`src/rtl/mac_sched.sv`:
```
// Job scheduler for one shared MAC between two requesters: round-robin grant,
// a clear pulse per job, streamed operand beats, pipeline drain, then the result handshake.
module mac_sched #(
    parameter int unsigned ACC_W   = 16,
    parameter int unsigned MAC_LAT = 1,
    parameter int unsigned MAX_LEN = 255
) (
    input  logic             clk,
    input  logic             rst,
    input  logic [1:0]       req_valid,
    output logic [1:0]       req_ready,
    input  logic [15:0]      req_a,
    input  logic [15:0]      req_b,
    input  logic [1:0]       req_last,
    output logic             mac_clr,
    output logic             mac_en,
    output logic [7:0]       mac_a,
    output logic [7:0]       mac_b,
    input  logic [ACC_W-1:0] mac_acc,
    output logic             res_valid,
    input  logic             res_ready,
    output logic [ACC_W-1:0] res_data,
    output logic             res_id,
    output logic [7:0]       res_len,
    output logic             res_trunc,
    output logic             busy
);

    localparam logic [2:0] StIdle   = 3'd0;
    localparam logic [2:0] StClear  = 3'd1;
    localparam logic [2:0] StRun    = 3'd2;
    localparam logic [2:0] StDrain  = 3'd3;
    localparam logic [2:0] StResult = 3'd4;

    localparam logic [7:0] MaxLen    = 8'(MAX_LEN);
    localparam logic [2:0] LastDrain = 3'(MAC_LAT - 1);

    logic [2:0]       state_q, state_d;
    logic             owner_q, owner_d;
    logic             rr_q, rr_d;
    logic [7:0]       cnt_q, cnt_d;
    logic [2:0]       drain_q, drain_d;
    logic             trunc_q, trunc_d;
    logic [ACC_W-1:0] res_data_q, res_data_d;
    logic             res_id_q, res_id_d;
    logic [7:0]       res_len_q, res_len_d;
    logic             res_trunc_q, res_trunc_d;

    logic       own_valid;
    logic       own_last;
    logic [7:0] own_a;
    logic [7:0] own_b;
    logic [7:0] cnt_inc;
    logic       grant;

    assign own_valid = req_valid[owner_q];
    assign own_last  = req_last[owner_q];
    assign own_a     = owner_q ? req_a[15:8] : req_a[7:0];
    assign own_b     = owner_q ? req_b[15:8] : req_b[7:0];
    assign cnt_inc   = cnt_q + 8'd1;
    // rr_q holds the most recently served requester; a tie goes to the other one.
    assign grant     = (&req_valid) ? ~rr_q : req_valid[1];

    always_comb begin
        state_d     = state_q;
        owner_d     = owner_q;
        rr_d        = rr_q;
        cnt_d       = cnt_q;
        drain_d     = drain_q;
        trunc_d     = trunc_q;
        res_data_d  = res_data_q;
        res_id_d    = res_id_q;
        res_len_d   = res_len_q;
        res_trunc_d = res_trunc_q;
        req_ready   = 2'b00;
        mac_en      = 1'b0;
        mac_a       = 8'd0;
        mac_b       = 8'd0;

        case (state_q)
            StIdle: begin
                if (|req_valid) begin
                    owner_d = grant;
                    state_d = StClear;
                end
            end
            StClear: begin
                cnt_d   = 8'd0;
                state_d = StRun;
            end
            StRun: begin
                req_ready = owner_q ? 2'b10 : 2'b01;
                mac_en    = own_valid;
                if (own_valid) begin
                    mac_a = own_a;
                    mac_b = own_b;
                    cnt_d = cnt_inc;
                    // A last flag on the MAX_LEN beat still counts as a normal end.
                    if (own_last || (cnt_inc == MaxLen)) begin
                        trunc_d = ~own_last;
                        drain_d = 3'd0;
                        state_d = StDrain;
                    end
                end
            end
            StDrain: begin
                if (drain_q == LastDrain) begin
                    res_data_d  = mac_acc;
                    res_id_d    = owner_q;
                    res_len_d   = cnt_q;
                    res_trunc_d = trunc_q;
                    state_d     = StResult;
                end else begin
                    drain_d = drain_q + 3'd1;
                end
            end
            StResult: begin
                if (res_ready) begin
                    rr_d    = owner_q;
                    state_d = StIdle;
                end
            end
            default: state_d = StIdle;
        endcase
    end

    always_ff @(posedge clk) begin
        if (rst) begin
            state_q     <= StIdle;
            owner_q     <= 1'b0;
            rr_q        <= 1'b1;
            cnt_q       <= 8'd0;
            drain_q     <= 3'd0;
            trunc_q     <= 1'b0;
            res_data_q  <= '0;
            res_id_q    <= 1'b0;
            res_len_q   <= 8'd0;
            res_trunc_q <= 1'b0;
        end else begin
            state_q     <= state_d;
            owner_q     <= owner_d;
            rr_q        <= rr_d;
            cnt_q       <= cnt_d;
            drain_q     <= drain_d;
            trunc_q     <= trunc_d;
            res_data_q  <= res_data_d;
            res_id_q    <= res_id_d;
            res_len_q   <= res_len_d;
            res_trunc_q <= res_trunc_d;
        end
    end

    assign mac_clr   = (state_q == StClear);
    assign busy      = (state_q != StIdle);
    assign res_valid = (state_q == StResult);
    assign res_data  = res_data_q;
    assign res_id    = res_id_q;
    assign res_len   = res_len_q;
    assign res_trunc = res_trunc_q;

endmodule

```
`config.mk`:
```
export PLATFORM = ihp-sg13g2
export DESIGN_NAME = mac_sched
export DESIGN_NICKNAME = d
export VERILOG_FILES = /design/src/rtl/mac_sched.sv
export SDC_FILE = /design/constraint.sdc
export NUM_CORES = 1
export LEC_CHECK = 0
export ABC_CLOCK_PERIOD_IN_PS = 1000
export CAP_MARGIN = 0
export CORE_MARGIN = 35
export CORE_UTILIZATION = 30
export CTS_CLUSTER_DIAMETER = 60
export DETAILED_ROUTE_END_ITERATION = 7
export DONT_BUFFER_PORTS = 1
export MAX_ROUTING_LAYER = Metal4
export SKIP_LAST_GASP = 1
export SYNTH_ARGS = -nofsm -noshare
export SYNTH_HDL_FRONTEND = slang
export SYNTH_SLANG_ARGS = --single-unit
```
`constraint.sdc`:
```
create_clock -name clk -period 1 [get_ports clk]
set_input_delay 0.05 -clock clk [delete_from_list [all_inputs] [get_ports clk]]
set_output_delay 0.05 -clock clk [all_outputs]
set_load 0.02 [all_outputs]
```
==> reports/qor.csv, run 1 <==
metric,value,unit
drive_gt1_frac,0.3604,
cts_tree,done,
cts.sinks,43,
hold_path_depth,3,
synthDistinctLibCells,29,
max_slew_margin,0.9074,
wl_metal2,6067,µm
syn_inst,295,
swShare,0.2042,
drt_wl_total,12940,µm
path_class,flop to output pin,
postSynthAreaPerCell,14.81,µm²
reg2reg_to,cnt_q[1],
core,14120,µm²
final_cell_mix,"tiehi, buf_1, nand2_2, dfrbpq_1, a21oi_2",
min_period_over_period,1.136,
rsz0062_at_grt,yes,
post-route-min-period,1.136,ns
start_kind,flop,
gr-total-overflow,0,
end_kind,output pin,
clk_path_buf_depth,2,
pwr-share-comb,0.189,
cts_made_buffers,9,
antenna_cells,0,
seq_area_frac_synth,0.4821,
p_leak,515.9,nW
ys_warn_count,1,
crit_start,owner_q,
drtIter0Drc,79,
grt_max_degree,35,
clk_pin_slew,0.04,ns
antenna_found_initial,0,
outcome,"finished, violations left",
ff2ff_path_depth,7,
skew,0.004626,ns
clkLatencyLatePin,0.23,ns
clkPwrFrac,0.192,
finalMaxSlewViolations,0,
drv_cap,0,
root_buffer,buf_4,
setup_viol,25,
fmax,880.3,MHz
worst_slack,-0.1360,ns
dr_wl_metal3,6587,µm
dieArea,36360,µm²
dr.max_layer_used,Metal4,
fin_nets,496,
firstDrtPassIters,4,
worstMarginPinSlew,0.2321,ns
switchingPower,0.7973,mW
initial_core_util,0.3095,
die_h,190.7,µm
rows,31,
port_buffers,0,
power.total,3.905,mW
nWellTaps,0,
worst_hold_startpoint,req_valid[0],
hold_path.class,input pin to flop,
drv_fanout,0,
metal4_length,282,µm
internal_power,3.107,mW
vias_per_cell,5.401,
cp.arrival,1.09,ns
place.gp.congestion,0.7697,
routedWlPerCell,29.14,µm
grt_use_total,0.06090,
rrSetupSlack,-0.13,ns
grt_pass1_wl,17580,µm
grt_pass1_vias,2361,
h-tree-depth,3,
syn_area,4369,µm²
drc_errors,0,
reg2reg_from,owner_q,
hold_violations,0,
violations,negative setup slack,
hold_end,owner_q,
power.density,574.5,nW/µm²
crit_required,0.95,ns
ios,103,
postRouteAntennaNets,0,
seq_power_share,0.619,
pre_cts_ws,-0.04316,ns
synth_seq_cells,43,
dp_hpwl,9430,µm
critical_path.max_fanout,8,
peakVddDrop,0.01263,V
area_growth,55.56,%
die_x,190.7,µm
vias,2398,
==> worst max-delay path: stages, from the launching register on <==
cell,delay (ns)
dfrbpq_2,0.19
mux2_2,0.14
nand3_1,0.09
buf_4,0.12
buf_16,0.08
buf_16,0.07
nor2_2,0.07
buf_8,0.09
==> per-layer routing <==
layer,up-vias,global-route usage
Metal1,1274,-
Metal2,1079,0.09409
Metal3,45,0.08297
Metal4,0,0
Metal5,-,-
==> Yosys cell counts <==
cell type	n	share of area
dfrbpq_1	43	0.48
and3_1	2	0.0058
nand4_1	3	0.0075
inv_4	1	0.0025
buf_2	4	0.0083
nor4_1	3	0.0075
inv_1	9	0.011
a221oi_1	2	0.0066
mux2_1	8	0.033
buf_4	6	0.020
a21oi_1	49	0.10
a22oi_1	1	0.0025
nor2b_1	23	0.048
tiehi	1	0.0017
and4_1	4	0.013
or2_1	1	0.0021
nor2_1	28	0.047
nand3_1	3	0.0062
nand2b_1	5	0.010
or3_1	1	0.0029
a21oi_2	2	0.0066
and2_1	8	0.017
nor2_2	1	0.0025
nand3b_1	1	0.0029
nor3_1	3	0.0062
buf_1	8	0.013
nand2_1	63	0.10
o21ai_1	11	0.023
mux2_2	1	0.0046
==> area by class of cell <==
type / count / area [µm²]
Fill cell: 816 / 7321
Clock buffer: 9 / 130.6
Tie cell: 43 / 312.1
Clock inverter: 5 / 27.22
Sequential cell: 43 / 2117
Inverter: 10 / 65.32
Timing Repair Buffer: 111 / 1749
Multi-Input combinational cell: 223 / 2395
==> what timing repair did <==
item                       in CTS  in global routing
gates resized for setup        62                 99
pin swaps                      16                 30
setup buffers                   4                 14
hold buffers                   20                  0
setup endpoints to repair      48                 57
hold endpoints to repair       35                  0
==> stage by stage <==
stage | util | hold WS, ns | setup TNS [ns] | instances | area, µm²
6_report | 0.4814 | 0.01550 | -2.758 | 444 | 6797
5_1_grt | 0.4814 | 0.005112 | -5.750 | 444 | 6797
4_1_cts | 0.4299 | 0.003706 | -2.931 | 426 | 6069
3_5_place_dp | 0.3626 | 0.1239 | -0.8435 | 388 | 5118
3_3_place_gp | 0.3626 | 0.1245 | -0.2749 | 388 | 5118
2_1_floorplan | - | 0.1558 | -0.02212 | 337 | 4676
==> worst max-delay path by stage <==
stage	slack (ns)	cells after the start	endpoint
floorplan	-0.01	5	cnt_q[5]
global placement	-0.03	7	mac_a[4]
detailed placement	-0.04	6	res_len[5]
CTS	-0.14	7	mac_b[7]
global route	-0.22	7	mac_a[2]
finish	-0.14	7	mac_a[5]
==> power groups by stage <==
stage	Clock [mW]	Sequential, mW	Combinational, mW
after floorplan	0	2.43	0.285
after global placement	0	2.44	0.401
after detailed placement	0	2.44	0.409
after CTS	0.778	2.41	0.581
after global routing	0.845	2.42	0.793
final	0.749	2.42	0.740
==> flip-flops by register name (all words and copies together), names as in the netlist <==
name and flops:
res_data 16, cnt_q 8, res_len 8, drain_q 3, state_q 3, owner_q 1
res_id 1, res_trunc 1, rr_q 1, trunc_q 1
==> cells by family (layout without fill, tap and decap cells) <==
logic type / count (synthesis) / count (layout) / synth area share
muxes: 9 / 9 / 0.03779
and+or+nand+nor: 149 / 149 / 0.2828
buffers and inverters: 28 / 135 / 0.05523
DFF: 43 / 43 / 0.4821
AOI/OAI and AO/OA: 65 / 65 / 0.1404
other: 1 / 43 / 0.001661
Power figures use the tool's default switching activity.
==> inputs of run 2 (changes only) <==
--- a/config.mk
+++ b/config.mk
@@ -17,3 +17,4 @@
 export SYNTH_ARGS = -nofsm -noshare
 export SYNTH_HDL_FRONTEND = slang
 export SYNTH_SLANG_ARGS = --single-unit
+export TNS_END_PERCENT = 20
==> run 2 against run 1 <==
Against the previous run: the flow still finishes with violations (negative setup slack); design area fell by 12%; power fell by 4.4%; cell count fell by 3.2%; non-clock buffer count fell by 14.
==> reports/qor.csv, run 2 (synthesis gave the netlist of run 1 again) <==
metric,value,unit
ios,103,
final_cell_mix,"nand2_1, a21oi_1, tiehi, buf_1, dfrbpq_1",
h-tree-depth,3,
slowest_delay,0.19,ns
setup_viol,24,
violations,negative setup slack,
drtIter0Drc,82,
reg2reg_to,cnt_q[3],
fin_nets,482,
clk_path_buf_depth,2,
crit_slowest_cell,dfrbpq_2,
p_leak,537.1,nW
finalMaxSlewViolations,0,
ff2ff_path_depth,6,
dp.cells,386,
cts.sinks,43,
routedWlPerCell,29.08,µm
rows,31,
rsz0062_at_grt,yes,
power.total,3.733,mW
crit_top_cell,buf_8,
reg2reg_from,owner_q,
outcome,"finished, violations left",
final_core_util,0.4250,
hold_path_depth,3,
largest_reg_flops,16,
dp_hpwl,9503,µm
start_kind,flop,
cts_tree,done,
peakVddDrop,0.007964,V
seq_power_share,0.647,
drc_errors,0,
swShare,0.1985,
cp.arrival,1.06,ns
worstMarginPinSlew,0.2440,ns
drive_gt1_frac,0.1674,
fmax,899.6,MHz
drv_fanout,0,
grt_use_total,0.06072,
rrSetupSlack,-0.02,ns
gr-total-overflow,0,
grt_max_degree,35,
hold_violations,0,
vias,2323,
area_growth,37.33,%
dieArea,36360,µm²
fin_area,6000,µm²
critical_path.max_fanout,7,
path_class,flop to output pin,
final_common_cell,nand2_1,
finalNonFillerCells,430,
place.gp.congestion,0.7754,
grt_pass1_vias,2392,
switchingPower,0.7409,mW
power.density,622.2,nW/µm²
root_buffer,buf_4,
core,14120,µm²
internal_power,2.992,mW
cts_made_buffers,9,
postRouteAntennaNets,0,
worst_hold_startpoint,req_valid[0],
port_buffers,0,
firstDrtPassIters,4,
end_kind,output pin,
grt_pass1_wl,17380,µm
hold_path.class,input pin to flop,
skew,0.005517,ns
crit_chain,mux2_2 > nand3_1 > buf_2 > buf_8 > nor2_2 > buf_8,
die_h,190.7,µm
pwr-share-comb,0.152,
clkLatencyLatePin,0.23,ns
drt_wl_total,12500,µm
clkPwrFrac,0.201,
clk_pin_slew,0.04,ns
vias_per_cell,5.402,
max_slew_margin,0.9027,
nWellTaps,0,
post-route-min-period,1.112,ns
holdWs,0.01900,ns
worst_slack,-0.1116,ns
initial_core_util,0.3095,
crit_required,0.95,ns
antenna_cells,0,
antenna_found_initial,0,
placed_area,5093,µm²
min_period_over_period,1.112,
die_x,190.7,µm
drv_cap,0,
hold_end,owner_q,
-- run 2: changes by cell type in the layout (fill, tap and decap cells not counted), sizes merged --
cell	change
buf	-14
-- run 2: per-stage QoR --
stage | setup WS (ns) | setup TNS (ns)
after floorplan | -0.01253 | -0.02212
after global placement | -0.001172 | -0.001172
after detailed placement | -0.03108 | -0.07560
after CTS | -0.1172 | -3.265
after global routing | -0.1991 | -4.224
final | -0.1116 | -1.894
-- run 2: power groups by stage --
stage | Clock (mW) | Combinational [mW] | Sequential, mW
global placement | 0 | 0.395 | 2.44
detailed placement | 0 | 0.403 | 2.44
CTS | 0.788 | 0.536 | 2.41
global route | 0.844 | 0.616 | 2.42
floorplan | 0 | 0.285 | 2.43
finish | 0.750 | 0.568 | 2.41
-- run 2: worst max path at each step --
stage / startpoint / to / slack, ns / cells after the start
final: owner_q / mac_b[0] / -0.11 / 6
after global routing: owner_q / mac_a[3] / -0.20 / 6
after CTS: owner_q / mac_b[7] / -0.12 / 6
after detailed placement: state_q[0] / res_data[12] / -0.03 / 6
after global placement: owner_q / cnt_q[6] / -0.001 / 6
after floorplan: owner_q / cnt_q[5] / -0.01 / 5
-- run 2: what timing repair did --
action,CTS,global route
hold endpoints to repair,34,0
setup buffers,2,3
resized for setup,42,10
hold buffers,20,0
pin swaps,10,5
setup endpoints to repair,40,57
-- run 2: worst max-delay path: cells and delay by family, from the launching register on --
family / cells / cell delay, ns
AND/OR/NAND/NOR: 2 / 0.18
buffers and inverters: 3 / 0.32
multiplexers: 1 / 0.14
flip-flops: 1 / 0.19
-- run 2: area by class of cell --
cell class                      instances  area [µm²]
Tie cell                               43       312.1
Clock buffer                            9       130.6
Timing Repair Buffer                   97        1274
Clock inverter                          5       27.22
Multi-Input combinational cell        223        2085
Sequential cell                        43        2112
Inverter                               10       59.88
Fill cell                             901        8118
-- run 2: routing by layer --
metal | global-route usage | wire, µm
Metal5 | - | 0
Metal4 | 0 | 162
Metal3 | 0.08411 | 6629
Metal2 | 0.09206 | 5713
==> inputs of run 3 (changes only) <==
--- a/config.mk
+++ b/config.mk
@@ -9,6 +9,7 @@
 export CAP_MARGIN = 0
 export CORE_MARGIN = 35
 export CORE_UTILIZATION = 30
+export CTS_BUF_LIST = sg13g2_buf_16
 export CTS_CLUSTER_DIAMETER = 60
 export DETAILED_ROUTE_END_ITERATION = 7
 export DONT_BUFFER_PORTS = 1
==> run 3 against run 2 <==
Against the previous run: the flow finishes with violations (max-fanout violations, negative setup slack); cell count fell by 3.7%; clock power rose to 2.5 times the previous value; combinational power fell by 7.2%; sequential share of layout area fell by 0.27 points; die area did not move; critical endpoint is now mac_a[2]; global-route usage fell by 0.34 points; worst hold slack got worse by 0.018 ns; critical path depth did not move; clock skew fell by 0.0036 ns; fmax rose by 7.1%.
==> reports/qor.csv, run 3 (synthesis gave the netlist of run 1 again) <==
metric,value,unit
outcome,"finished, violations left",
violations,"max-fanout violations, negative setup slack",
drc_errors,0,
crit_top_cell,buf_8,
initial_core_util,0.3095,
hold_end,res_data[7],
min_period_over_period,1.038,
area_growth,38.41,%
core,14120,µm²
vias_per_cell,5.295,
internal_power,3.953,mW
antenna_found_initial,0,
h-tree-depth,3,
post-route-min-period,1.038,ns
drt_wl_total,11840,µm
grt_pass1_vias,2261,
cts_made_buffers,9,
vias,2192,
crit_chain,mux2_2 > nand3_1 > buf_2 > buf_8 > nor2_2 > buf_8,
max_slew_margin,0.7489,
die_x,190.7,µm
place.gp.congestion,0.7754,
die_h,190.7,µm
rrSetupSlack,-0.02,ns
start_kind,flop,
antenna_cells,0,
fin_nets,466,
grt_pass1_wl,16340,µm
hold_path_depth,2,
worst_slack,-0.03762,ns
grt_use_total,0.05735,
cp.arrival,0.99,ns
setup_viol,19,
holdWs,0.0007903,ns
final_common_cell,nand2_1,
rows,31,
nWellTaps,0,
finalNonFillerCells,414,
clkPwrFrac,0.389,
seq_power_share,0.502,
peakVddDrop,0.01239,V
clk_path_buf_depth,2,
dp_hpwl,9503,µm
postRouteAntennaNets,0,
final_cell_mix,"nand2_1, a21oi_1, tiehi, dfrbpq_1, buf_1",
hold_path.class,input pin to flop,
swShare,0.1826,
path_class,flop to output pin,
crit_required,0.95,ns
drv_cap,0,
cts_tree,done,
finalMaxSlewViolations,0,
critical_path.max_fanout,8,
clk_pin_slew,0.02,ns
ff2ff_path_depth,6,
rsz0062_at_grt,yes,
root_buffer,buf_16,
drive_gt1_frac,0.1860,
routedWlPerCell,28.59,µm
reg2reg_to,cnt_q[7],
crit_slowest_cell,dfrbpq_2,
dp.cells,386,
port_buffers,0,
drtIter0Drc,96,
firstDrtPassIters,4,
fmax,963.7,MHz
drv_fanout,1,
power.density,799.7,nW/µm²
p_leak,540.2,nW
slowest_delay,0.18,ns
pwr-share-comb,0.109,
switchingPower,0.8830,mW
gr-total-overflow,0,
final_core_util,0.4284,
clkLatencyLatePin,0.16,ns
ios,103,
grt_max_degree,38,
reg2reg_from,owner_q,
cts.sinks,43,
worst_hold_startpoint,mac_acc[7],
dieArea,36360,µm²
end_kind,output pin,
largest_reg_flops,16,
hold_violations,0,
worstMarginPinSlew,0.6297,ns
skew,0.001907,ns
## run 3: worst max-delay path by stage
| stage | from | endpoint | slack [ns] | cells past startpoint |
|---|---|---|---|---|
| 2_1_floorplan | owner_q | cnt_q[5] | -0.01 | 5 |
| 5_1_grt | owner_q | mac_a[2] | -0.11 | 6 |
| 3_5_place_dp | state_q[0] | res_data[12] | -0.03 | 6 |
| 4_1_cts | owner_q | mac_b[7] | -0.04 | 6 |
| 3_3_place_gp | owner_q | cnt_q[6] | -0.001 | 6 |
| 6_report | owner_q | mac_a[2] | -0.04 | 6 |
## run 3: per-layer routing
metal	routed length [µm]	vias to the layer above	GRT usage
Metal1	-	1212	-
Metal2	5297	972	0.08288
Metal3	6520	8	0.08268
Metal4	18	0	0
Metal5	0	-	-
## run 3: cell type report
type | instances | area (µm²)
fill | 882 | 8070
sequential | 43 | 2112
multi-input combinational | 223 | 2105
timing repair buffer | 81 | 1023
clock buffer | 9 | 408.2
tie | 43 | 312.1
inverter | 10 | 59.88
clock inverter | 5 | 27.22
## run 3: what timing repair did
action	4_1_cts	5_1_grt
setup endpoints to repair	27	54
pin swaps	7	4
endpoints found under the hold margin	32	31
resized for setup	38	16
setup buffers	2	2
## run 3: power groups by stage
stage	sequential (mW)	clock [mW]	combinational (mW)
floorplan	2.43	0	0.285
finish	2.43	1.88	0.527
global placement	2.44	0	0.395
detailed placement	2.44	0	0.403
global route	2.43	1.98	0.574
CTS	2.43	1.93	0.464
## run 3: worst max-delay path: cells and delay by family (launching register included)
family	cells	cell delay [ns]
AND/OR/NAND/NOR	2	0.18
flip-flops	1	0.18
buffers and inverters	3	0.33
multiplexers	1	0.14
## run 3: through the flow
step	instance area [µm²]	setup TNS, ns	setup slack [ns]	power [mW]
2_1_floorplan	4676	-0.02212	-0.01253	2.718
3_3_place_gp	5093	-0.001172	-0.001172	2.837
3_5_place_dp	5093	-0.07560	-0.03108	2.847
4_1_cts	5768	-0.7068	-0.03873	4.819
5_1_grt	6047	-2.655	-0.1094	4.989
6_report	6047	-0.3613	-0.03762	4.836
